This run uses the ASAP7 PDK with modified .lib files. The gates' delay, capacitance and power values were changed, so the results differ from those of the original ASAP7. The other PDK files (.lef, .gds, wire RC) are unchanged.

$ cat config.mk
export PLATFORM = asap7
export DESIGN_NAME = pc_fetch_unit
export DESIGN_NICKNAME = d
export VERILOG_FILES = /design/src/rtl/pc_fetch_unit.sv
export SDC_FILE = /design/constraint.sdc
export NUM_CORES = 1
export LEC_CHECK = 0
export ABC_CLOCK_PERIOD_IN_PS = 2530
export BUFFER_PORTS_ARGS = -buffer_cell BUFx3_ASAP7_75t_R
export CELL_PAD_IN_SITES_DETAIL_PLACEMENT = 1
export CELL_PAD_IN_SITES_GLOBAL_PLACEMENT = 1
export CORE_UTILIZATION = 35
export CORNER = WC
export DETAILED_ROUTE_END_ITERATION = 12
export PLACE_DENSITY_LB_ADDON = 0.1
export SETUP_SLACK_MARGIN = 30.0
export SLEW_MARGIN = 20
export SYNTH_ARGS = -nofsm -noshare
export SYNTH_HDL_FRONTEND = slang
export SYNTH_SLANG_ARGS = --single-unit
export WC_NLDM_LIB_FILES = /design/modified/asap7sc7p5t_AO_RVT_SS_nldm_211120.lib /design/modified/asap7sc7p5t_INVBUF_RVT_SS_nldm_220122.lib /design/modified/asap7sc7p5t_OA_RVT_SS_nldm_211120.lib /design/modified/asap7sc7p5t_SIMPLE_RVT_SS_nldm_211120.lib /design/modified/asap7sc7p5t_SEQ_RVT_SS_nldm_220123.lib
$ cat constraint.sdc
# times in ps, capacitances in fF
create_clock -name clk -period 2530 [get_ports clk]
set_input_delay 126.5 -clock clk [delete_from_list [all_inputs] [get_ports clk]]
set_output_delay 126.5 -clock clk [all_outputs]
set_load 1 [all_outputs]
$ cat src/rtl/pc_fetch_unit.sv
// Program counter and single-outstanding instruction fetch sequencer for the
// non-pipelined rv32 core. Optional misaligned-target trap: MISALIGN_TRAP_EN.
module pc_fetch_unit #(
  parameter logic [31:0] RESET_VECTOR = 32'h0000_0000,
  parameter int          XLEN         = 32
) (
  input  logic            clk,
  input  logic            n_rst,
  input  logic            en,
  input  logic            b_out,
  input  logic            is_jal,
  input  logic            is_jalr,
  input  logic [XLEN-1:0] imm,
  input  logic [XLEN-1:0] rs1_data,
  input  logic            i_ack,
  output logic            i_req,
  output logic [XLEN-1:0] i_addr,
  output logic [XLEN-1:0] pc,
  output logic [XLEN-1:0] pc_plus4,
  output logic            instr_valid,
  output logic            misaligned_err
);

  typedef enum logic [1:0] {IDLE, FETCH, EXEC, HALT} state_t;

  typedef struct packed {
    logic            b_out;
    logic            is_jal;
    logic            is_jalr;
    logic [XLEN-1:0] imm;
    logic [XLEN-1:0] rs1;
  } resolve_t;

  state_t          state, state_nxt;
  resolve_t        res;
  logic [XLEN-1:0] pc_q, pc_nxt;
  logic [XLEN-1:0] jalr_sum, rel_tgt, seq_tgt, sel_tgt;
  logic            pc_we;
  logic            trap;

  assign res = '{b_out: b_out, is_jal: is_jal, is_jalr: is_jalr,
                 imm: imm, rs1: rs1_data};

  // Target adders are all modulo 2^XLEN; overflow wraps silently.
  assign jalr_sum = res.rs1 + res.imm;
  assign rel_tgt  = pc_q + res.imm;
  assign seq_tgt  = pc_q + XLEN'(4);

  always_comb begin
    sel_tgt = seq_tgt;
    if (res.is_jalr)     sel_tgt = jalr_sum & ~XLEN'(1);
    else if (res.is_jal) sel_tgt = rel_tgt;
    else if (res.b_out)  sel_tgt = rel_tgt;
  end

`ifdef MISALIGN_TRAP_EN
  logic err_q;

  assign trap   = sel_tgt[1];
  assign pc_nxt = sel_tgt;

  // Sticky until reset; only set on the EXEC cycle that selects a bad target.
  always_ff @(posedge clk or negedge n_rst) begin
    if (!n_rst)                     err_q <= 1'b0;
    else if (state == EXEC && trap) err_q <= 1'b1;
  end

  assign misaligned_err = err_q;
`else
  assign trap           = 1'b0;
  assign pc_nxt         = sel_tgt & ~XLEN'(3);
  assign misaligned_err = 1'b0;
`endif

  always_comb begin
    state_nxt = state;
    pc_we     = 1'b0;
    case (state)
      IDLE:  if (en) state_nxt = FETCH;
      FETCH: if (i_ack) state_nxt = EXEC;
      EXEC: begin
        if (trap) begin
          state_nxt = HALT;
        end else begin
          pc_we     = 1'b1;
          state_nxt = en ? FETCH : IDLE;
        end
      end
      HALT:    state_nxt = HALT;
      default: state_nxt = IDLE;
    endcase
  end

  always_ff @(posedge clk or negedge n_rst) begin
    if (!n_rst) begin
      state <= IDLE;
      pc_q  <= RESET_VECTOR;
    end else begin
      state <= state_nxt;
      if (pc_we) pc_q <= pc_nxt;
    end
  end

  // Handshake outputs decode the registered state only, so i_ack never
  // reaches i_req combinationally.
  assign i_req       = (state == FETCH);
  assign instr_valid = (state == EXEC);
  assign pc          = pc_q;
  assign i_addr      = pc_q;
  assign pc_plus4    = seq_tgt;

endmodule

$ cat asap7_excerpts/config.mk
# Excerpt of asap7/config.mk
# The design's config.mk overrides what is set with ?=.
export DONT_USE_CELLS          = *x1p*_ASAP7* *xp*_ASAP7*
export DONT_USE_CELLS          += SDF* ICG*
export IO_PLACER_H             ?= M4
export IO_PLACER_V             ?= M5
export PLACE_DENSITY ?= 0.60
export MIN_ROUTING_LAYER       ?= M2
export MIN_CLK_ROUTING_LAYER   ?= M4
export MAX_ROUTING_LAYER       ?= M7
$ cat asap7_excerpts/tech.lef
# Excerpt of asap7/lef/asap7_tech_1x_201209.lef
LAYER M2
  TYPE ROUTING ;
  DIRECTION HORIZONTAL ;
  WIDTH 0.018 ;
  PITCH 0.045 0.036 ;
END M2
LAYER M3
  TYPE ROUTING ;
  DIRECTION VERTICAL ;
  PITCH 0.036 ;
  WIDTH 0.018 ;
END M3
LAYER M4
  TYPE ROUTING ;
  DIRECTION HORIZONTAL ;
  PITCH 0.048 ;
  WIDTH 0.024 ;
END M4
LAYER M5
  TYPE ROUTING ;
  DIRECTION VERTICAL ;
  PITCH 0.048 ;
  WIDTH 0.024 ;
END M5
LAYER M6
  TYPE ROUTING ;
  DIRECTION HORIZONTAL ;
  PITCH 0.064 ;
  WIDTH 0.032 ;
END M6
LAYER M7
  TYPE ROUTING ;
  DIRECTION VERTICAL ;
  PITCH 0.064 ;
  WIDTH 0.032 ;
  TYPE ROUTING ;
  DIRECTION VERTICAL ;
END M7
# Excerpt of asap7/lef/asap7sc7p5t_28_R_1x_220121a.lef
SITE asap7sc7p5t
  CLASS CORE ;
  SIZE 0.054 BY 0.270 ;
END asap7sc7p5t
$ cat asap7_excerpts/setRC.tcl
# Excerpt of asap7/setRC.tcl
# Resistance in kohm and capacitance in fF, per um of wire. Final timing uses extracted values instead.
set_layer_rc -layer M2 -resistance 4.62311E-02 -capacitance 1.84542E-01
set_layer_rc -layer M3 -resistance 3.63251E-02 -capacitance 1.53955E-01
set_layer_rc -layer M4 -resistance 2.03083E-02 -capacitance 1.89434E-01
set_layer_rc -layer M5 -resistance 1.93005E-02 -capacitance 1.71593E-01
set_layer_rc -layer M6 -resistance 1.18619E-02 -capacitance 1.76146E-01
set_layer_rc -layer M7 -resistance 1.25311E-02 -capacitance 1.47030E-01
set_wire_rc -signal -resistance 3.23151E-02 -capacitance 1.73323E-01
set_wire_rc -clock -resistance 5.13971E-02 -capacitance 1.44549E-01
$ cat asap7_excerpts/modified/cells.lib
/* modified .lib (not the original values) */
/* An excerpt, not the whole library; the values are the modified ones that the flow read. It holds,
   for a selection of cell families, the type with the most total area after synthesis of run 1. It
   also covers part of the worst setup path after layout of run 1. Delay tables are given for some
   arcs of that path, cut to the rows and columns near its slews and loads. Of an arc's conditions,
   only those that set its delay on the path are kept. The other tables are samples, cut to their
   first index points. Units and nominal conditions, the same in each file, are given once.
   Everything else is left out. */
/* /design/modified/asap7sc7p5t_AO_RVT_SS_nldm_211120.lib (modified) */
library (asap7sc7p5t_AO_RVT_SS_nldm_211120) {
  delay_model : table_lookup;
  capacitive_load_unit (1,ff);
  leakage_power_unit : "1pW";
  time_unit : "1ps";
  voltage_unit : "1V";
  nom_voltage : 0.63;
  lu_table_template (delay_template_7x7_x1) {
    variable_1 : input_net_transition;
    variable_2 : total_output_net_capacitance;
  }
  cell (AO21x1_ASAP7_75t_R) {
    area : 0.08748;
    leakage_power () {
      value : 1244.54;
    }
    pin (Y) {
      direction : output;
      function : "(A1 * A2) + (B)";
      max_capacitance : 46.08;
      timing () {
        related_pin : "A1";
        timing_sense : positive_unate;
        timing_type : combinational;
        cell_rise (delay_template_7x7_x1) {
          index_1 ("5, 10");
          index_2 ("0.72, 1.44");
          values ( \
            "25.2663, 30.6428", \
            "26.5593, 31.939" \
          );
        }
      }
    }
    pin (A1) {
      direction : input;
      capacitance : 0.617407;
      rise_capacitance : 0.617407;
      fall_capacitance : 0.608472;
    }
    pin (A2) {
      direction : input;
      capacitance : 0.633902;
      rise_capacitance : 0.633617;
      fall_capacitance : 0.633902;
    }
    pin (B) {
      direction : input;
      capacitance : 0.634969;
      rise_capacitance : 0.630409;
      fall_capacitance : 0.634969;
    }
  }
}
/* /design/modified/asap7sc7p5t_INVBUF_RVT_SS_nldm_220122.lib (modified) */
library (asap7sc7p5t_INVBUF_RVT_SS_nldm_211120) {
  lu_table_template (delay_template_7x7_x1) {
    variable_1 : input_net_transition;
    variable_2 : total_output_net_capacitance;
  }
  cell (BUFx2_ASAP7_75t_R) {
    area : 0.0729;
    leakage_power () {
      value : 2168.78;
    }
    pin (Y) {
      direction : output;
      function : "A";
      max_capacitance : 92.16;
    }
    pin (A) {
      direction : input;
      capacitance : 0.501435;
      rise_capacitance : 0.501435;
      fall_capacitance : 0.501311;
    }
  }
  cell (BUFx3_ASAP7_75t_R) {
    area : 0.08748;
    pin (Y) {
      direction : output;
      function : "A";
      max_capacitance : 92.16;
      timing () {
        related_pin : "A";
        timing_sense : positive_unate;
        timing_type : combinational;
        cell_rise (delay_template_7x7_x1) {
          index_1 ("10, 20, 40");
          index_2 ("1.44, 2.88, 5.76");
          values ( \
            "39.2865, 45.6014, 56.8643", \
            "45.6004, 51.8735, 63.1208", \
            "56.8656, 63.211, 74.4077" \
          );
        }
      }
    }
    pin (A) {
      direction : input;
      capacitance : 0.58183;
      rise_capacitance : 0.581779;
      fall_capacitance : 0.58183;
    }
  }
  cell (INVx1_ASAP7_75t_R) {
    area : 0.04374;
    leakage_power () {
      value : 982.95;
    }
    pin (Y) {
      direction : output;
      function : "!A";
      max_capacitance : 46.08;
      timing () {
        related_pin : "A";
        timing_sense : negative_unate;
        timing_type : combinational;
        cell_rise (delay_template_7x7_x1) {
          index_1 ("5, 10");
          index_2 ("0.72, 1.44");
          values ( \
            "12.2213, 17.9867", \
            "14.3978, 20.2029" \
          );
        }
      }
    }
    pin (A) {
      direction : input;
      capacitance : 0.474588;
      rise_capacitance : 0.474588;
      fall_capacitance : 0.474052;
    }
  }
}
/* /design/modified/asap7sc7p5t_OA_RVT_SS_nldm_211120.lib (modified) */
library (asap7sc7p5t_OA_RVT_SS_nldm_211120) {
  lu_table_template (delay_template_7x7_x1) {
    variable_1 : input_net_transition;
    variable_2 : total_output_net_capacitance;
  }
  cell (OA211x2_ASAP7_75t_R) {
    area : 0.11664;
    leakage_power () {
      value : 2918.14;
    }
    pin (Y) {
      direction : output;
      function : "(A1 * B * C) + (A2 * B * C)";
      max_capacitance : 92.16;
      timing () {
        related_pin : "A1";
        timing_sense : positive_unate;
        timing_type : combinational;
        cell_rise (delay_template_7x7_x1) {
          index_1 ("5, 10, 20");
          index_2 ("1.44, 2.88, 5.76");
          values ( \
            "54.1025, 63.4325, 79.0503", \
            "56.0866, 65.3938, 81.0304", \
            "60.3213, 69.6556, 85.2649" \
          );
        }
      }
    }
    pin (A1) {
      direction : input;
      capacitance : 0.420842;
      rise_capacitance : 0.41855;
      fall_capacitance : 0.420842;
    }
    pin (A2) {
      direction : input;
      capacitance : 0.447705;
      rise_capacitance : 0.447705;
      fall_capacitance : 0.447286;
    }
    pin (B) {
      direction : input;
      capacitance : 0.339396;
      rise_capacitance : 0.339396;
      fall_capacitance : 0.33474;
    }
    pin (C) {
      direction : input;
      capacitance : 0.348895;
      rise_capacitance : 0.348895;
      fall_capacitance : 0.34249;
    }
  }
}
/* /design/modified/asap7sc7p5t_SIMPLE_RVT_SS_nldm_211120.lib (modified) */
library (asap7sc7p5t_SIMPLE_RVT_SS_nldm_211120) {
  lu_table_template (delay_template_7x7_x1) {
    variable_1 : input_net_transition;
    variable_2 : total_output_net_capacitance;
  }
  power_lut_template (power_template_7x7_x1) {
    variable_1 : input_transition_time;
    variable_2 : total_output_net_capacitance;
  }
  cell (AND2x2_ASAP7_75t_R) {
    area : 0.08748;
    leakage_power () {
      value : 3071.51;
    }
    pin (Y) {
      direction : output;
      function : "(A * B)";
      max_capacitance : 92.16;
      timing () {
        related_pin : "A";
        timing_sense : positive_unate;
        timing_type : combinational;
        cell_rise (delay_template_7x7_x1) {
          index_1 ("5, 10, 20");
          index_2 ("1.44, 2.88");
          values ( \
            "39.9476, 47.9575", \
            "41.9606, 49.9666", \
            "45.6588, 53.6398" \
          );
        }
      }
      internal_power () {
        related_pin : "B";
        rise_power (power_template_7x7_x1) {
          index_1 ("5, 10, 20");
          index_2 ("1.44, 2.88, 5.76");
          values ( \
            "0.120798, 0.126061, 0.130736", \
            "0.11932, 0.124235, 0.129038", \
            "0.116231, 0.120783, 0.125317" \
          );
        }
      }
    }
    pin (A) {
      direction : input;
      capacitance : 0.447496;
      rise_capacitance : 0.447496;
      fall_capacitance : 0.437154;
    }
    pin (B) {
      direction : input;
      capacitance : 0.490388;
      rise_capacitance : 0.489888;
      fall_capacitance : 0.490388;
    }
  }
  cell (MAJx2_ASAP7_75t_R) {
    area : 0.13122;
    leakage_power () {
      value : 2529.21;
    }
    pin (Y) {
      direction : output;
      function : "(A * B) + (A * C) + (B * C)";
      max_capacitance : 92.16;
      timing () {
        related_pin : "A";
        timing_sense : positive_unate;
        timing_type : combinational;
        cell_rise (delay_template_7x7_x1) {
          index_1 ("5, 10, 20");
          index_2 ("1.44, 2.88");
          values ( \
            "32.0271, 37.9755", \
            "33.5678, 39.4996", \
            "36.7968, 42.7156" \
          );
        }
      }
    }
    pin (A) {
      direction : input;
      capacitance : 0.578115;
      rise_capacitance : 0.577818;
      fall_capacitance : 0.578115;
    }
    pin (B) {
      direction : input;
      capacitance : 1.08808;
      rise_capacitance : 1.07934;
      fall_capacitance : 1.08808;
    }
    pin (C) {
      direction : input;
      capacitance : 0.917926;
      rise_capacitance : 0.917926;
      fall_capacitance : 0.916151;
    }
  }
  cell (NAND2x1_ASAP7_75t_R) {
    area : 0.08748;
    leakage_power () {
      value : 836.318;
    }
    pin (Y) {
      direction : output;
      function : "(!A) + (!B)";
      max_capacitance : 46.08;
      timing () {
        related_pin : "A";
        timing_sense : negative_unate;
        timing_type : combinational;
        cell_rise (delay_template_7x7_x1) {
          index_1 ("5, 10, 20");
          index_2 ("0.72, 1.44");
          values ( \
            "19.776, 26.0467", \
            "21.9483, 28.2728", \
            "26.6221, 32.9082" \
          );
        }
      }
    }
    pin (A) {
      direction : input;
      capacitance : 0.878654;
      rise_capacitance : 0.878654;
      fall_capacitance : 0.847799;
    }
    pin (B) {
      direction : input;
      capacitance : 0.878222;
      rise_capacitance : 0.878134;
      fall_capacitance : 0.878222;
    }
  }
  cell (NOR2x1_ASAP7_75t_R) {
    area : 0.08748;
    leakage_power () {
      value : 1041.45;
    }
    pin (Y) {
      direction : output;
      function : "(!A * !B)";
      max_capacitance : 46.08;
      timing () {
        related_pin : "A";
        timing_sense : negative_unate;
        timing_type : combinational;
        cell_rise (delay_template_7x7_x1) {
          index_1 ("5, 10, 20");
          index_2 ("0.72, 1.44, 2.88");
          values ( \
            "20.0804, 26.7765, 40.0226", \
            "22.4306, 29.1764, 42.477", \
            "26.4992, 33.2954, 46.6769" \
          );
        }
      }
    }
    pin (A) {
      direction : input;
      capacitance : 0.808576;
      rise_capacitance : 0.785259;
      fall_capacitance : 0.808576;
    }
    pin (B) {
      direction : input;
      capacitance : 0.821862;
      rise_capacitance : 0.821862;
      fall_capacitance : 0.820381;
    }
  }
  cell (OR2x2_ASAP7_75t_R) {
    area : 0.08748;
    leakage_power () {
      value : 2756.04;
    }
    pin (Y) {
      direction : output;
      function : "(A) + (B)";
      max_capacitance : 92.16;
    }
    pin (A) {
      direction : input;
      capacitance : 0.501416;
      rise_capacitance : 0.492522;
      fall_capacitance : 0.501416;
    }
    pin (B) {
      direction : input;
      capacitance : 0.51603;
      rise_capacitance : 0.51603;
      fall_capacitance : 0.514964;
    }
  }
  cell (OR3x1_ASAP7_75t_R) {
    area : 0.08748;
    pin (Y) {
      direction : output;
      function : "(A) + (B) + (C)";
      max_capacitance : 46.08;
      timing () {
        related_pin : "C";
        timing_sense : positive_unate;
        timing_type : combinational;
        cell_fall (delay_template_7x7_x1) {
          index_1 ("80, 160, 320");
          index_2 ("2.88, 5.76");
          values ( \
            "111.169, 135.769", \
            "125.234, 150.489", \
            "145.787, 172.182" \
          );
        }
      }
    }
    pin (A) {
      direction : input;
      capacitance : 0.58213;
      rise_capacitance : 0.58213;
      fall_capacitance : 0.581345;
    }
    pin (B) {
      direction : input;
      capacitance : 0.541557;
      rise_capacitance : 0.534568;
      fall_capacitance : 0.541557;
    }
    pin (C) {
      direction : input;
      capacitance : 0.542109;
      rise_capacitance : 0.532639;
      fall_capacitance : 0.542109;
    }
  }
  cell (OR4x1_ASAP7_75t_R) {
    area : 0.10206;
    pin (Y) {
      direction : output;
      function : "(A) + (B) + (C) + (D)";
      max_capacitance : 46.08;
      timing () {
        related_pin : "D";
        timing_sense : positive_unate;
        timing_type : combinational;
        cell_fall (delay_template_7x7_x1) {
          index_1 ("80, 160, 320");
          index_2 ("0.72, 1.44");
          values ( \
            "107.347, 117.404", \
            "118.101, 128.668", \
            "134.137, 145.457" \
          );
        }
      }
    }
    pin (A) {
      direction : input;
      capacitance : 0.587227;
      rise_capacitance : 0.587227;
      fall_capacitance : 0.58424;
    }
    pin (B) {
      direction : input;
      capacitance : 0.540473;
      rise_capacitance : 0.53369;
      fall_capacitance : 0.540473;
    }
    pin (C) {
      direction : input;
      capacitance : 0.536204;
      rise_capacitance : 0.527824;
      fall_capacitance : 0.536204;
    }
    pin (D) {
      direction : input;
      capacitance : 0.556443;
      rise_capacitance : 0.546208;
      fall_capacitance : 0.556443;
    }
  }
  cell (OR5x1_ASAP7_75t_R) {
    area : 0.11664;
    pin (Y) {
      direction : output;
      function : "(A) + (B) + (C) + (D) + (E)";
      max_capacitance : 46.08;
      timing () {
        related_pin : "D";
        timing_sense : positive_unate;
        timing_type : combinational;
        cell_fall (delay_template_7x7_x1) {
          index_1 ("80, 160");
          index_2 ("2.88, 5.76");
          values ( \
            "156.712, 185.061", \
            "169.811, 198.891" \
          );
        }
      }
      timing () {
        related_pin : "E";
        timing_sense : positive_unate;
        timing_type : combinational;
        cell_fall (delay_template_7x7_x1) {
          index_1 ("40, 80, 160, 320");
          index_2 ("1.44, 2.88, 5.76");
          values ( \
            "131.683, 149.276, 177.613", \
            "139.767, 157.287, 185.678", \
            "149.963, 168.112, 197.187", \
            "161.52, 180.363, 210.515" \
          );
        }
      }
    }
    pin (A) {
      direction : input;
      capacitance : 0.512041;
      rise_capacitance : 0.512041;
      fall_capacitance : 0.509835;
    }
    pin (B) {
      direction : input;
      capacitance : 0.460823;
      rise_capacitance : 0.454213;
      fall_capacitance : 0.460823;
    }
    pin (C) {
      direction : input;
      capacitance : 0.459186;
      rise_capacitance : 0.450581;
      fall_capacitance : 0.459186;
    }
    pin (D) {
      direction : input;
      capacitance : 0.460542;
      rise_capacitance : 0.450407;
      fall_capacitance : 0.460542;
    }
    pin (E) {
      direction : input;
      capacitance : 0.49997;
      rise_capacitance : 0.488786;
      fall_capacitance : 0.49997;
    }
  }
  cell (TIEHIx1_ASAP7_75t_R) {
    area : 0.04374;
    leakage_power () {
      value : 1.61378;
    }
    pin (H) {
      direction : output;
      function : "1";
    }
  }
  cell (XNOR2x2_ASAP7_75t_R) {
    area : 0.16038;
    leakage_power () {
      value : 3443.96;
    }
    pin (Y) {
      direction : output;
      function : "(A * B) + (!A * !B)";
      max_capacitance : 92.16;
      timing () {
        related_pin : "B";
        timing_sense : negative_unate;
        timing_type : combinational;
        when : "!A";
        cell_rise (delay_template_7x7_x1) {
          index_1 ("20, 40, 80, 160");
          index_2 ("1.44, 2.88, 5.76");
          values ( \
            "63.622, 70.734, 83.852", \
            "71.2712, 78.3953, 91.6909", \
            "81.8889, 88.9928, 102.095", \
            "96.1657, 103.322, 116.418" \
          );
        }
      }
      internal_power () {
        related_pin : "B";
        when : "!A";
        rise_power (power_template_7x7_x1) {
          index_1 ("5, 10");
          index_2 ("1.44, 2.88, 5.76");
          values ( \
            "0.284656, 0.288718, 0.292649", \
            "0.282052, 0.286027, 0.289974" \
          );
        }
      }
    }
    pin (A) {
      direction : input;
      capacitance : 1.0285;
      rise_capacitance : 1.02757;
      fall_capacitance : 1.0285;
    }
    pin (B) {
      direction : input;
      capacitance : 0.979022;
      rise_capacitance : 0.979022;
      fall_capacitance : 0.881959;
    }
  }
}
/* /design/modified/asap7sc7p5t_SEQ_RVT_SS_nldm_220123.lib (modified) */
library (asap7sc7p5t_SEQ_RVT_SS_nldm_220123) {
  lu_table_template (delay_template_7x7) {
    variable_1 : input_net_transition;
    variable_2 : total_output_net_capacitance;
  }
  power_lut_template (passive_power_template_7x1) {
    variable_1 : input_transition_time;
  }
  cell (DFFASRHQNx1_ASAP7_75t_R) {
    area : 0.37908;
    leakage_power () {
      value : 3764.13;
    }
    pin (QN) {
      direction : output;
      function : "IQN";
      max_capacitance : 46.08;
      timing () {
        related_pin : "CLK";
        timing_sense : non_unate;
        timing_type : rising_edge;
        cell_fall (delay_template_7x7) {
          index_1 ("40, 80");
          index_2 ("2.88, 5.76");
          values ( \
            "112.857, 132.772", \
            "123.578, 143.513" \
          );
        }
      }
    }
    pin (CLK) {
      direction : input;
      capacitance : 0.551157;
      rise_capacitance : 0.551157;
      fall_capacitance : 0.550413;
      internal_power () {
        when : "(!D * !RESETN * !SETN * !QN)";
        rise_power (passive_power_template_7x1) {
          index_1 ("5, 10");
          values ( \
            "0.220759, 0.219124" \
          );
        }
      }
    }
    pin (D) {
      direction : input;
      capacitance : 0.67032;
      rise_capacitance : 0.67032;
      fall_capacitance : 0.66255;
    }
    pin (RESETN) {
      direction : input;
      capacitance : 0.894112;
      rise_capacitance : 0.894112;
      fall_capacitance : 0.890354;
    }
    pin (SETN) {
      direction : input;
      capacitance : 1.30354;
      rise_capacitance : 1.30354;
      fall_capacitance : 1.30289;
    }
    ff (IQN,IQNN) {
      clear : "!SETN";
      clocked_on : "CLK";
      next_state : "!D";
      preset : "!RESETN";
    }
  }
}
The following results are with the modified .lib, not the original.
* Cells and area after synthesis of run 1, for the excerpt's cell types *
instances and area
  cell                           number  total area (µm²)
  DFFASRHQNx1                    32      12.131
  XNOR2x2                        74      11.868
  AND2x2                         115     10.060
  AO21x1                         84      7.348
  MAJx2                          52      6.823
  BUFx2                          83      6.051
  OA211x2                        36      4.199
  OR2x2                          31      2.712
  NAND2x1                        28      2.449
  INVx1                          54      2.362
  OR3x1                          21      1.837
  NOR2x1                         11      0.962
  OR4x1                          8       0.816
  OR5x1                          6       0.700
  BUFx3                          1       0.087
  TIEHIx1                        1       0.044
  types not in the excerpt (23)  216     28.796
  all cells                      853     99.246

* Slew, load and delay along the final worst setup path of run 1 *
Loads are pin plus wire capacitance. Wire resistance can move a delay away from a plain table lookup.

start of the path
  path type = register -> output
  launch clock arrival = 152.3 ps

arc by arc
  cell         arc        transitions   wire delay to the input (ps)  input transition (ps)  output load (fF)  arc delay (ps)
  DFFASRHQNx1  CLK to QN  rise to fall  0.0                           61.3                   5.08              133.6
  OR5x1        D to Y     fall to fall  0.2                           81.6                   3.39              161.8
  OR5x1        D to Y     fall to fall  0.6                           87.5                   4.50              173.4
  OR5x1        D to Y     fall to fall  1.1                           107.6                  3.68              169.0
  OR3x1        C to Y     fall to fall  0.3                           93.1                   4.26              125.0
  OR5x1        E to Y     fall to fall  0.7                           89.2                   3.99              169.2
  OR4x1        D to Y     fall to fall  0.5                           98.4                   1.01              113.9
  XNOR2x2      B to Y     fall to rise  0.1                           41.5                   1.38              71.4
  BUFx3        A to Y     rise to rise  0.1                           27.2                   1.25              48.8

at the end point
  arrival time = 1322.1 ps
  data required time = 2403.5 ps
  slack = 1081.4 ps

The following results are with the modified .lib, not the original.
==> results of run 1 <==
==> sequential cells by signal, summed over array words and instances, names as in the netlist <==
| name | cells |
|---|---|
| i_addr | 30 |
| state | 2 |
==> final timing paths <==
path	startpoint	endpoint	slack [ps]	depth (start not counted)
setup / recovery	i_addr[5]	pc_plus4[31]	1081	8
min in group asynchronous	n_rst	i_addr[28]	45	2
hold / removal	en	state[0]	12	3
setup reg to reg	i_addr[5]	i_addr[29]	1297	10
hold reg to reg	i_addr[19]	i_addr[19]	116	1
max in group asynchronous	n_rst	i_addr[4]	2232	3
==> Yosys cell counts, types with 5 or more instances <==
library cell | instances | area, um2
AO22x1 | 8 | 1.05
OR2x2 | 31 | 2.71
AO32x1 | 11 | 1.28
AO221x1 | 11 | 1.60
OR3x1 | 21 | 1.84
AOI221x1 | 6 | 1.22
XNOR2x2 | 74 | 11.9
AO21x1 | 84 | 7.35
OA211x2 | 36 | 4.20
INVx1 | 54 | 2.36
DFFASRHQNx1 | 32 | 12.1
AND3x1 | 36 | 3.15
AOI211x1 | 5 | 0.875
XOR2x2 | 57 | 9.14
MAJx2 | 52 | 6.82
AOI21x1 | 11 | 1.28
OR5x1 | 6 | 0.700
OAI21x1 | 19 | 2.22
NAND2x1 | 28 | 2.45
AND4x1 | 10 | 1.02
BUFx2 | 83 | 6.05
OA21x2 | 21 | 2.14
AND2x2 | 115 | 10.1
NOR2x1 | 11 | 0.962
OR4x1 | 8 | 0.816
==> power by group through the flow <==
stage	combinational (W)	clock [W]	sequential (W)
6_report	0.000145	0.00000860	0.0000306
5_1_grt	0.000152	0.00000914	0.0000314
2_1_floorplan	0.000116	0	0.0000267
3_3_place_gp	0.000146	0	0.0000309
4_1_cts	0.000146	0.00000878	0.0000306
3_5_place_dp	0.000145	0	0.0000310
==> through the flow <==
stage	total power, W	utilization
floorplan	0.000143	-
global placement	0.000177	0.402
detailed placement	0.000176	0.402
CTS	0.000185	0.406
global route	0.000193	0.406
finish	0.000184	0.406
==> kinds of logic (layout without fill, tap and decap cells) <==
family / count (synthesis) / count (layout) / share of synthesized area
simple gates: 268 / 268 / 0.242
compound gates: 228 / 228 / 0.265
buf+inv: 138 / 233 / 0.0856
xor+xnor: 132 / 132 / 0.213
fa+ha+maj: 53 / 53 / 0.0708
flops: 32 / 32 / 0.122
other cells: 2 / 39 / 0.000881
==> worst max-delay path, cell delays in order, from the launching register on <==
cell and delay [ps]:
DFFASRHQNx1 134, OR5x1 162, OR5x1 173, OR5x1 169, OR3x1 125, OR5x1 169
OR4x1 114, XNOR2x2 71, BUFx3 49
==> metal layers <==
layer / up-vias / share of wire / global-route usage
M7: - / 0 / 0
M6: 0 / 0 / 0
M5: 0 / 0.028 / 0.0218
M4: 95 / 0.057 / 0.0177
M3: 421 / 0.49 / 0.207
M2: 4780 / 0.42 / 0.232
M1: 3155 / - / -
==> cell usage in the layout (no fill, tap or decap), drive strengths merged, types with 11 or more instances in the layout <==
master,count
INV,56
AND2,115
OR3,21
OA211,36
TIEHI,32
NAND2,28
XNOR2,75
AO21,84
OA21,21
AO32,11
OAI21,19
AND3,36
MAJ,52
DFFASRHQN,32
BUF,177
NOR2,11
OR2,31
AOI21,11
AO221,11
XOR2,57
==> cell type report <==
| type | count | area, um2 | area share |
|---|---|---|---|
| Clock buffer | 6 | 0.627 | 0.00550 |
| Clock inverter | 2 | 0.190 | 0.00166 |
| Inverter | 54 | 2.39 | 0.0210 |
| Multi-Input combinational cell | 681 | 78.5 | 0.689 |
| Sequential cell | 32 | 12.1 | 0.106 |
| Tap cell | 124 | 3.62 | 0.0317 |
| Tie cell | 39 | 1.71 | 0.0150 |
| Timing Repair Buffer | 171 | 14.8 | 0.130 |
==> repair_timing <==
| action | in CTS | in global routing |
|---|---|---|
| setup buffers | 0 | 0 |
| hold buffers | 2 | 0 |
| endpoints found under the hold margin | 2 | 0 |
==> flow_summary.toml, run 1 <==
[detailed_routing]
drtIter0Drc = 136
wl_m3_um = 1460
dr_wl_m4_um = 168
wl_m2_um = 1250
finalWirelength_um = 2960
wl_per_cell_um = 2.67
via_per_inst = 7.62
ant_nets = 0
drc = 0
first_pass_iters = 4
num_vias = 8451

[placement]
place_inst = 1099
gp_congestion = 0.601
dpl.hpwl_um = 2410
dpl_cell_area_um2 = 113
pre_cts_slack_ps = 1254
port_buffers = 162

[floorplan]
rows = 62
initial_core_util = 0.353
die-area_um2 = 355
io_pins = 170
fp.coreArea_um2 = 281
die_x_um = 18.8
die_height_um = 18.8

[synthesis]
ys_async_sr_fraction = 1.00
syn_area_per_cell_um2 = 0.116
ys_types = 39
yosysSeqAreaShare = 0.122
yosys_register_bits = 32
syn_inst = 853
yosys_warnings = 1
synth-main-ff-cell = "DFFASRHQNx1"
syn_area_um2 = 99.2

[power_and_ir_drop]
p_comb_frac = 0.787
seq_power_share = 0.166
powerDensity_nw_per_um2 = 1620
p_int_w = 0.0000956
power_switching_share = 0.474
p_switching_w = 0.0000874
clockPowerShare = 0.047
p_leak_nw = 1410
vdd_drop_max_mv = 0.412

[sta]
skew_ps = 9.56
period_minus_slack_ps = 1449
hold_violations = 0
whs_ps = 12.3
final-setup-viol-count = 0
finalCritPeriodShare = 0.573
fmax_mhz = 690
worstMarginPinSlew_ps = 243
rsz0062_at_grt = "false"
setup_ws_ps = 1081
slew_violations = 0
finalSetupTns_ps = 0
slew_headroom = 0.239

[clock_tree]
cts_resized = 0
cts.sinks = 32
clock_latency_ps = 156
root_buffer = "BUFx4"
cts_max_level = 2
clock_path_buffers = 2
path_clk_slew_ps = 61
tritoncts = "built"
cts_buffers = 5

[cells_and_area]
area_delta_synth_final_pct = 14.9
fillCellCount = 1892
fin_area_um2 = 114
diodes = 0
nets = 1056
layout.cells.non_filler = 1109
drive_gt1_frac = 0.587

[worst_setup_path]
critPathMaxFanout = 6
end_kind = "primary output"
critPathArrivalTime_ps = 1322
required_ps = 2404
path_class = "flop to primary output"
start_kind = "flop"

[status]
status = "finished clean"

[global_route]
track_usage = 0.0992
grt_max_degree = 28
grt_pass1_vias = 8039
grt_overflow = 0
grt_pass1_wl_um = 4400

[job]
drv_cap = 0

[worst_hold_path]
min_path_type = "primary input to flop"
Power figures use the tool's default switching activity.
==> inputs of run 2 (changes only) <==
--- a/config.mk
+++ b/config.mk
@@ -5,7 +5,7 @@
 export SDC_FILE = /design/constraint.sdc
 export NUM_CORES = 1
 export LEC_CHECK = 0
-export ABC_CLOCK_PERIOD_IN_PS = 2530
+export ABC_CLOCK_PERIOD_IN_PS = 1330
 export BUFFER_PORTS_ARGS = -buffer_cell BUFx3_ASAP7_75t_R
 export CELL_PAD_IN_SITES_DETAIL_PLACEMENT = 1
 export CELL_PAD_IN_SITES_GLOBAL_PLACEMENT = 1
==> constraint.sdc (replaced) <==
# times in ps, capacitances in fF
create_clock -name clk -period 1330 [get_ports clk]
set_input_delay 66.5 -clock clk [delete_from_list [all_inputs] [get_ports clk]]
set_output_delay 66.5 -clock clk [all_outputs]
set_load 1 [all_outputs]
The following results are with the modified .lib, not the original.
==> run 2 against run 1 <==
  * Combinational power increased by 91%
  * Sequential power increased by 87%
  * Critical path depth unchanged
  * Setup slack got worse by 1000 ps
  * Flip-flop and latch count unchanged
  * Largest power group unchanged
==> flow_summary.toml, run 2 (same netlist as run 1, synthesis figures left out) <==
[worst_setup_path]
slowest_stage = "OR5x1"
start_kind = "flop"
reg2reg_from = "i_addr[3]"
path_class = "flop to primary output"
rrSetupSlack_ps = 145
r2r_cells = 11
r2r-end = "i_addr[29]"
slowest_delay_ps = 153
critPathArrivalTime_ps = 1188
worst-path-stages = 8
path_cells = "OR5x1, OR5x1, OR5x1, OR3x1, OR5x1, OR4x1, XNOR2x2, BUFx3"
end_kind = "primary output"
critPathMaxFanout = 5
critPathBufInv = 1
required_ps = 1264
cp_top_family = "simple AND/OR/NAND/NOR gates"
crit_top_cell = "OR5x1"

[global_route]
grt_overflow = 0
track_usage = 0.0999
grt_max_degree = 26
grt_pass1_vias = 8009
grt_pass1_wl_um = 4460

[detailed_routing]
drc = 0
finalWirelength_um = 2990
wl_m2_um = 1250
ant_nets = 0
via_per_inst = 7.50
wl_m3_um = 1450
dr_wl_m4_um = 209
wl_per_cell_um = 2.66
drtIter0Drc = 176
first_pass_iters = 4
num_vias = 8436

[floorplan]
io_pins = 170
die_height_um = 18.8
rows = 62
die_x_um = 18.8
fp.coreArea_um2 = 281
initial_core_util = 0.353
die-area_um2 = 355

[power_and_ir_drop]
clockPowerShare = 0.047
powerDensity_nw_per_um2 = 3050
p_leak_nw = 1430
power_switching_share = 0.472
p_comb_frac = 0.790
seq_power_share = 0.163
p_switching_w = 0.000166
vdd_drop_max_mv = 0.832
p_int_w = 0.000184

[clock_tree]
clock_latency_ps = 151
cts_buffers = 5
path_clk_slew_ps = 62
root_buffer = "BUFx4"
cts_resized = 0
cts.sinks = 32
cts_max_level = 2
tritoncts = "built"
clock_path_buffers = 2

[cells_and_area]
final_util = 0.410
final_common_cell = "BUFx3"
fillCellCount = 1926
diodes = 0
drive_gt1_frac = 0.593
largest_reg_flops = 30
nets = 1072
mostFrequentLayoutCells = "163 x BUFx3, 115 x AND2x2, 84 x AO21x1, 74 x XNOR2x2, 57 x XOR2x2"
area_delta_synth_final_pct = 16.1

[status]
status = "finished clean"

[worst_hold_path]
hold_start = "imm[2]"
min_path_type = "primary input to flop"
min_path_cells = 4
hold_path_end = "i_addr[2]"

[job]
drv_cap = 0

[sta]
skew_ps = 10.9
rsz0062_at_grt = "false"
period_minus_slack_ps = 1254
finalCritPeriodShare = 0.943
hold_violations = 0
whs_ps = 17.4
fmax_mhz = 797
slew_headroom = 0.232
worstMarginPinSlew_ps = 246
finalSetupTns_ps = 0
final-setup-viol-count = 0
slew_violations = 0

[placement]
gp_congestion = 0.586
port_buffers = 162
dpl.hpwl_um = 2430
[run 2: final cells by class]
class                      count  area (um2)  share of cell area
tie                           39        1.71              0.0148
inverter                      54        2.39              0.0207
clock buffer                   8       0.889             0.00772
sequential                    32        12.1               0.105
timing repair buffer         187        16.0               0.139
tap                          124        3.62              0.0314
multi-input combinational    681        78.5               0.681
[run 2: tightest hold or removal path, stage by stage]
cell and delay (ps):
BUFx3 46, INVx1 21, AO21x1 36, AO32x1 31
[run 2: power by group through the flow]
stage	Sequential, W	Combinational [W]	Clock [W]
global route	0.0000585	0.000291	0.0000180
global placement	0.0000589	0.000276	0
detailed placement	0.0000591	0.000275	0
finish	0.0000571	0.000277	0.0000167
CTS	0.0000583	0.000277	0.0000172
floorplan	0.0000507	0.000220	0
[run 2: what timing repair did]
action	4_1_cts	5_1_grt
pin swaps	3	2
setup buffers	2	7
hold buffers	7	0
endpoints found under the hold margin	21	0
setup endpoints to repair	3	4
[run 2: routing by layer]
layer	GRT usage	vias to the layer above	part of all wire
M1	-	3187	-
M2	0.233	4723	0.42
M3	0.207	428	0.48
M4	0.0208	98	0.070
M5	0.0212	0	0.028
M6	0	0	0
M7	0	-	0
[run 2: metrics by stage]
stage	setup WS (ps)	power [W]	instance area, um2	std cells
6_report	75.5	0.000351	115	1125
5_1_grt	29.1	0.000368	115	1125
4_1_cts	37.7	0.000352	115	1118
3_5_place_dp	140	0.000334	113	1101
3_3_place_gp	151	0.000335	113	1101
2_1_floorplan	124	0.000271	101	890
[run 2: worst max-delay path by stage]
stage,startpoint,to,slack [ps]
after floorplan,i_addr[5],i_addr[27],124
after detailed placement,i_addr[5],i_addr[31],140
after global placement,i_addr[4],i_addr[31],151
final,i_addr[3],pc_plus4[31],76
after global routing,i_addr[2],pc_plus4[31],29
after CTS,i_addr[5],pc_plus4[31],38
==> inputs of run 3 (changes only) <==
--- a/config.mk
+++ b/config.mk
@@ -9,7 +9,7 @@
 export BUFFER_PORTS_ARGS = -buffer_cell BUFx3_ASAP7_75t_R
 export CELL_PAD_IN_SITES_DETAIL_PLACEMENT = 1
 export CELL_PAD_IN_SITES_GLOBAL_PLACEMENT = 1
-export CORE_UTILIZATION = 35
+export CORE_UTILIZATION = 39
 export CORNER = WC
 export DETAILED_ROUTE_END_ITERATION = 12
 export PLACE_DENSITY_LB_ADDON = 0.1
The following results are with the modified .lib, not the original.
==> run 3 against run 2 <==
  * Wire length shrank 2.7%
  * Sequential share of layout area is essentially flat
  * Via count shrank 0.11%
  * Combinational power is essentially flat
  * Total power shrank 0.30%
  * Core utilization grew 5.5 points
  * Critical path depth is the same
  * Final cell count shrank 0.80%
  * Clock power shrank 3%
  * Worst hold slack lost 7.0 ps
  * Critical path type unchanged
  * Largest power group unchanged
  * Highest routed layer unchanged
==> flow_summary.toml, run 3 (same netlist as run 1, synthesis figures left out) <==
[status]
status = "finished clean"

[global_route]
grt_pass1_wl_um = 4320
track_usage = 0.106
grt_max_degree = 34
grt_pass1_vias = 7931
grt_overflow = 0

[sta]
period_minus_slack_ps = 1269
skew_ps = 10.8
whs_ps = 10.4
worstMarginPinSlew_ps = 216
final-setup-viol-count = 0
hold_violations = 0
slew_violations = 0
finalCritPeriodShare = 0.954
fmax_mhz = 788
finalSetupTns_ps = 0
slew_headroom = 0.326
rsz0062_at_grt = "false"

[worst_setup_path]
reg2reg_from = "i_addr[6]"
r2r-end = "i_addr[29]"
critPathMaxFanout = 5
slowest_delay_ps = 152
critPathArrivalTime_ps = 1202
end_kind = "primary output"
crit_top_cell = "OR5x1"
cp_top_family = "simple AND/OR/NAND/NOR gates"
cp-endpoint = "pc_plus4[31]"
critPathBufInv = 1
path_cells = "OR5x1, OR5x1, OR5x1, OR3x1, OR5x1, OR4x1, XNOR2x2, BUFx3"
path_class = "flop to primary output"
worst-path-stages = 8
required_ps = 1264
r2r_cells = 11
start_kind = "flop"
rrSetupSlack_ps = 142
setup.worst_path.start = "i_addr[6]"
slowest_stage = "OR5x1"

[power_and_ir_drop]
p_comb_frac = 0.791
vdd_drop_max_mv = 0.819
p_int_w = 0.000182
p_switching_w = 0.000167
seq_power_share = 0.163
clockPowerShare = 0.046
p_total_w = 0.000350
power_switching_share = 0.476
powerDensity_nw_per_um2 = 3030
p_leak_nw = 1450

[clock_tree]
cts_buffers = 5
clock_path_buffers = 2
path_clk_slew_ps = 71
clock_latency_ps = 154
cts.sinks = 32
tritoncts = "built"
cts_max_level = 2
root_buffer = "BUFx4"

[cells_and_area]
area_delta_synth_final_pct = 16.4
nets = 1071
layout.cells.non_filler = 1116
final_util = 0.465
drive_gt1_frac = 0.593
largest_reg_flops = 30
mostFrequentLayoutCells = "164 x BUFx3, 115 x AND2x2, 84 x AO21x1, 74 x XNOR2x2, 57 x XOR2x2"
diodes = 0
final_common_cell = "BUFx3"

[floorplan]
initial_core_util = 0.399
io_pins = 170
die_x_um = 18.0
die-area_um2 = 322
fp.coreArea_um2 = 249
die_height_um = 18.0
rows = 58

[detailed_routing]
drc = 0
ant_nets = 0
num_vias = 8427
drtIter0Drc = 134
first_pass_iters = 2
wl_per_cell_um = 2.61
finalWirelength_um = 2910
via_per_inst = 7.55

[placement]
place_inst = 1095
gp_congestion = 0.589
dpl.hpwl_um = 2340
port_buffers = 162

[worst_hold_path]
min_path_type = "primary input to flop"

[job]
drv_cap = 0
[run 3: area by class of cell]
class / count / area [um2]
clock inverter: 3 / 0.510
clock buffer: 5 / 0.510
timing repair buffer: 186 / 16.4
tap: 116 / 3.38
inverter: 54 / 2.39
fill: 1766 / 133
multi-input combinational: 681 / 78.5
sequential: 32 / 12.1
tie: 39 / 1.71
[run 3: worst min-delay path by stage]
stage / startpoint / cells after the start / slack [ps] / to
final: is_jalr / 3 / 10 / i_addr[7]
after global routing: is_jalr / 3 / 11 / i_addr[7]
after CTS: is_jalr / 3 / 8 / i_addr[7]
after detailed placement: i_ack / 2 / 103 / state[0]
after global placement: i_ack / 2 / 104 / state[0]
after floorplan: n_rst / 0 / 39 / i_addr[10]
[run 3: power groups by stage]
stage / logic (W) / registers [W] / clock network, W
after global routing: 0.000291 / 0.0000582 / 0.0000171
after CTS: 0.000277 / 0.0000579 / 0.0000162
final: 0.000277 / 0.0000570 / 0.0000162
after global placement: 0.000276 / 0.0000584 / 0
after floorplan: 0.000220 / 0.0000507 / 0
after detailed placement: 0.000275 / 0.0000586 / 0
[run 3: stage by stage]
step | cell area (um2) | setup slack [ps]
floorplan | 101 | 124
global placement | 113 | 155
detailed placement | 113 | 144
CTS | 115 | 43.4
global route | 116 | 32.7
finish | 116 | 61.4
[run 3: routing by layer]
layer	vias to the layer above	GRT usage	routed length [um]
M4	86	0.0258	233
M3	461	0.218	1420
M7	-	0	0
M1	3185	-	-
M2	4695	0.249	1190
M5	0	0.0198	75
M6	0	0	0
[run 3: timing repair]
action | in CTS | in global routing
pin swaps | 2 | 1
hold endpoints to repair | 20 | 0
setup endpoints to repair | 3 | 3
hold buffers | 6 | 0
setup buffers | 2 | 3
[run 3: tightest hold or removal path: stages]
cell and delay [ps]:
BUFx3 70, AOI211x1 33, OAI22x1 23
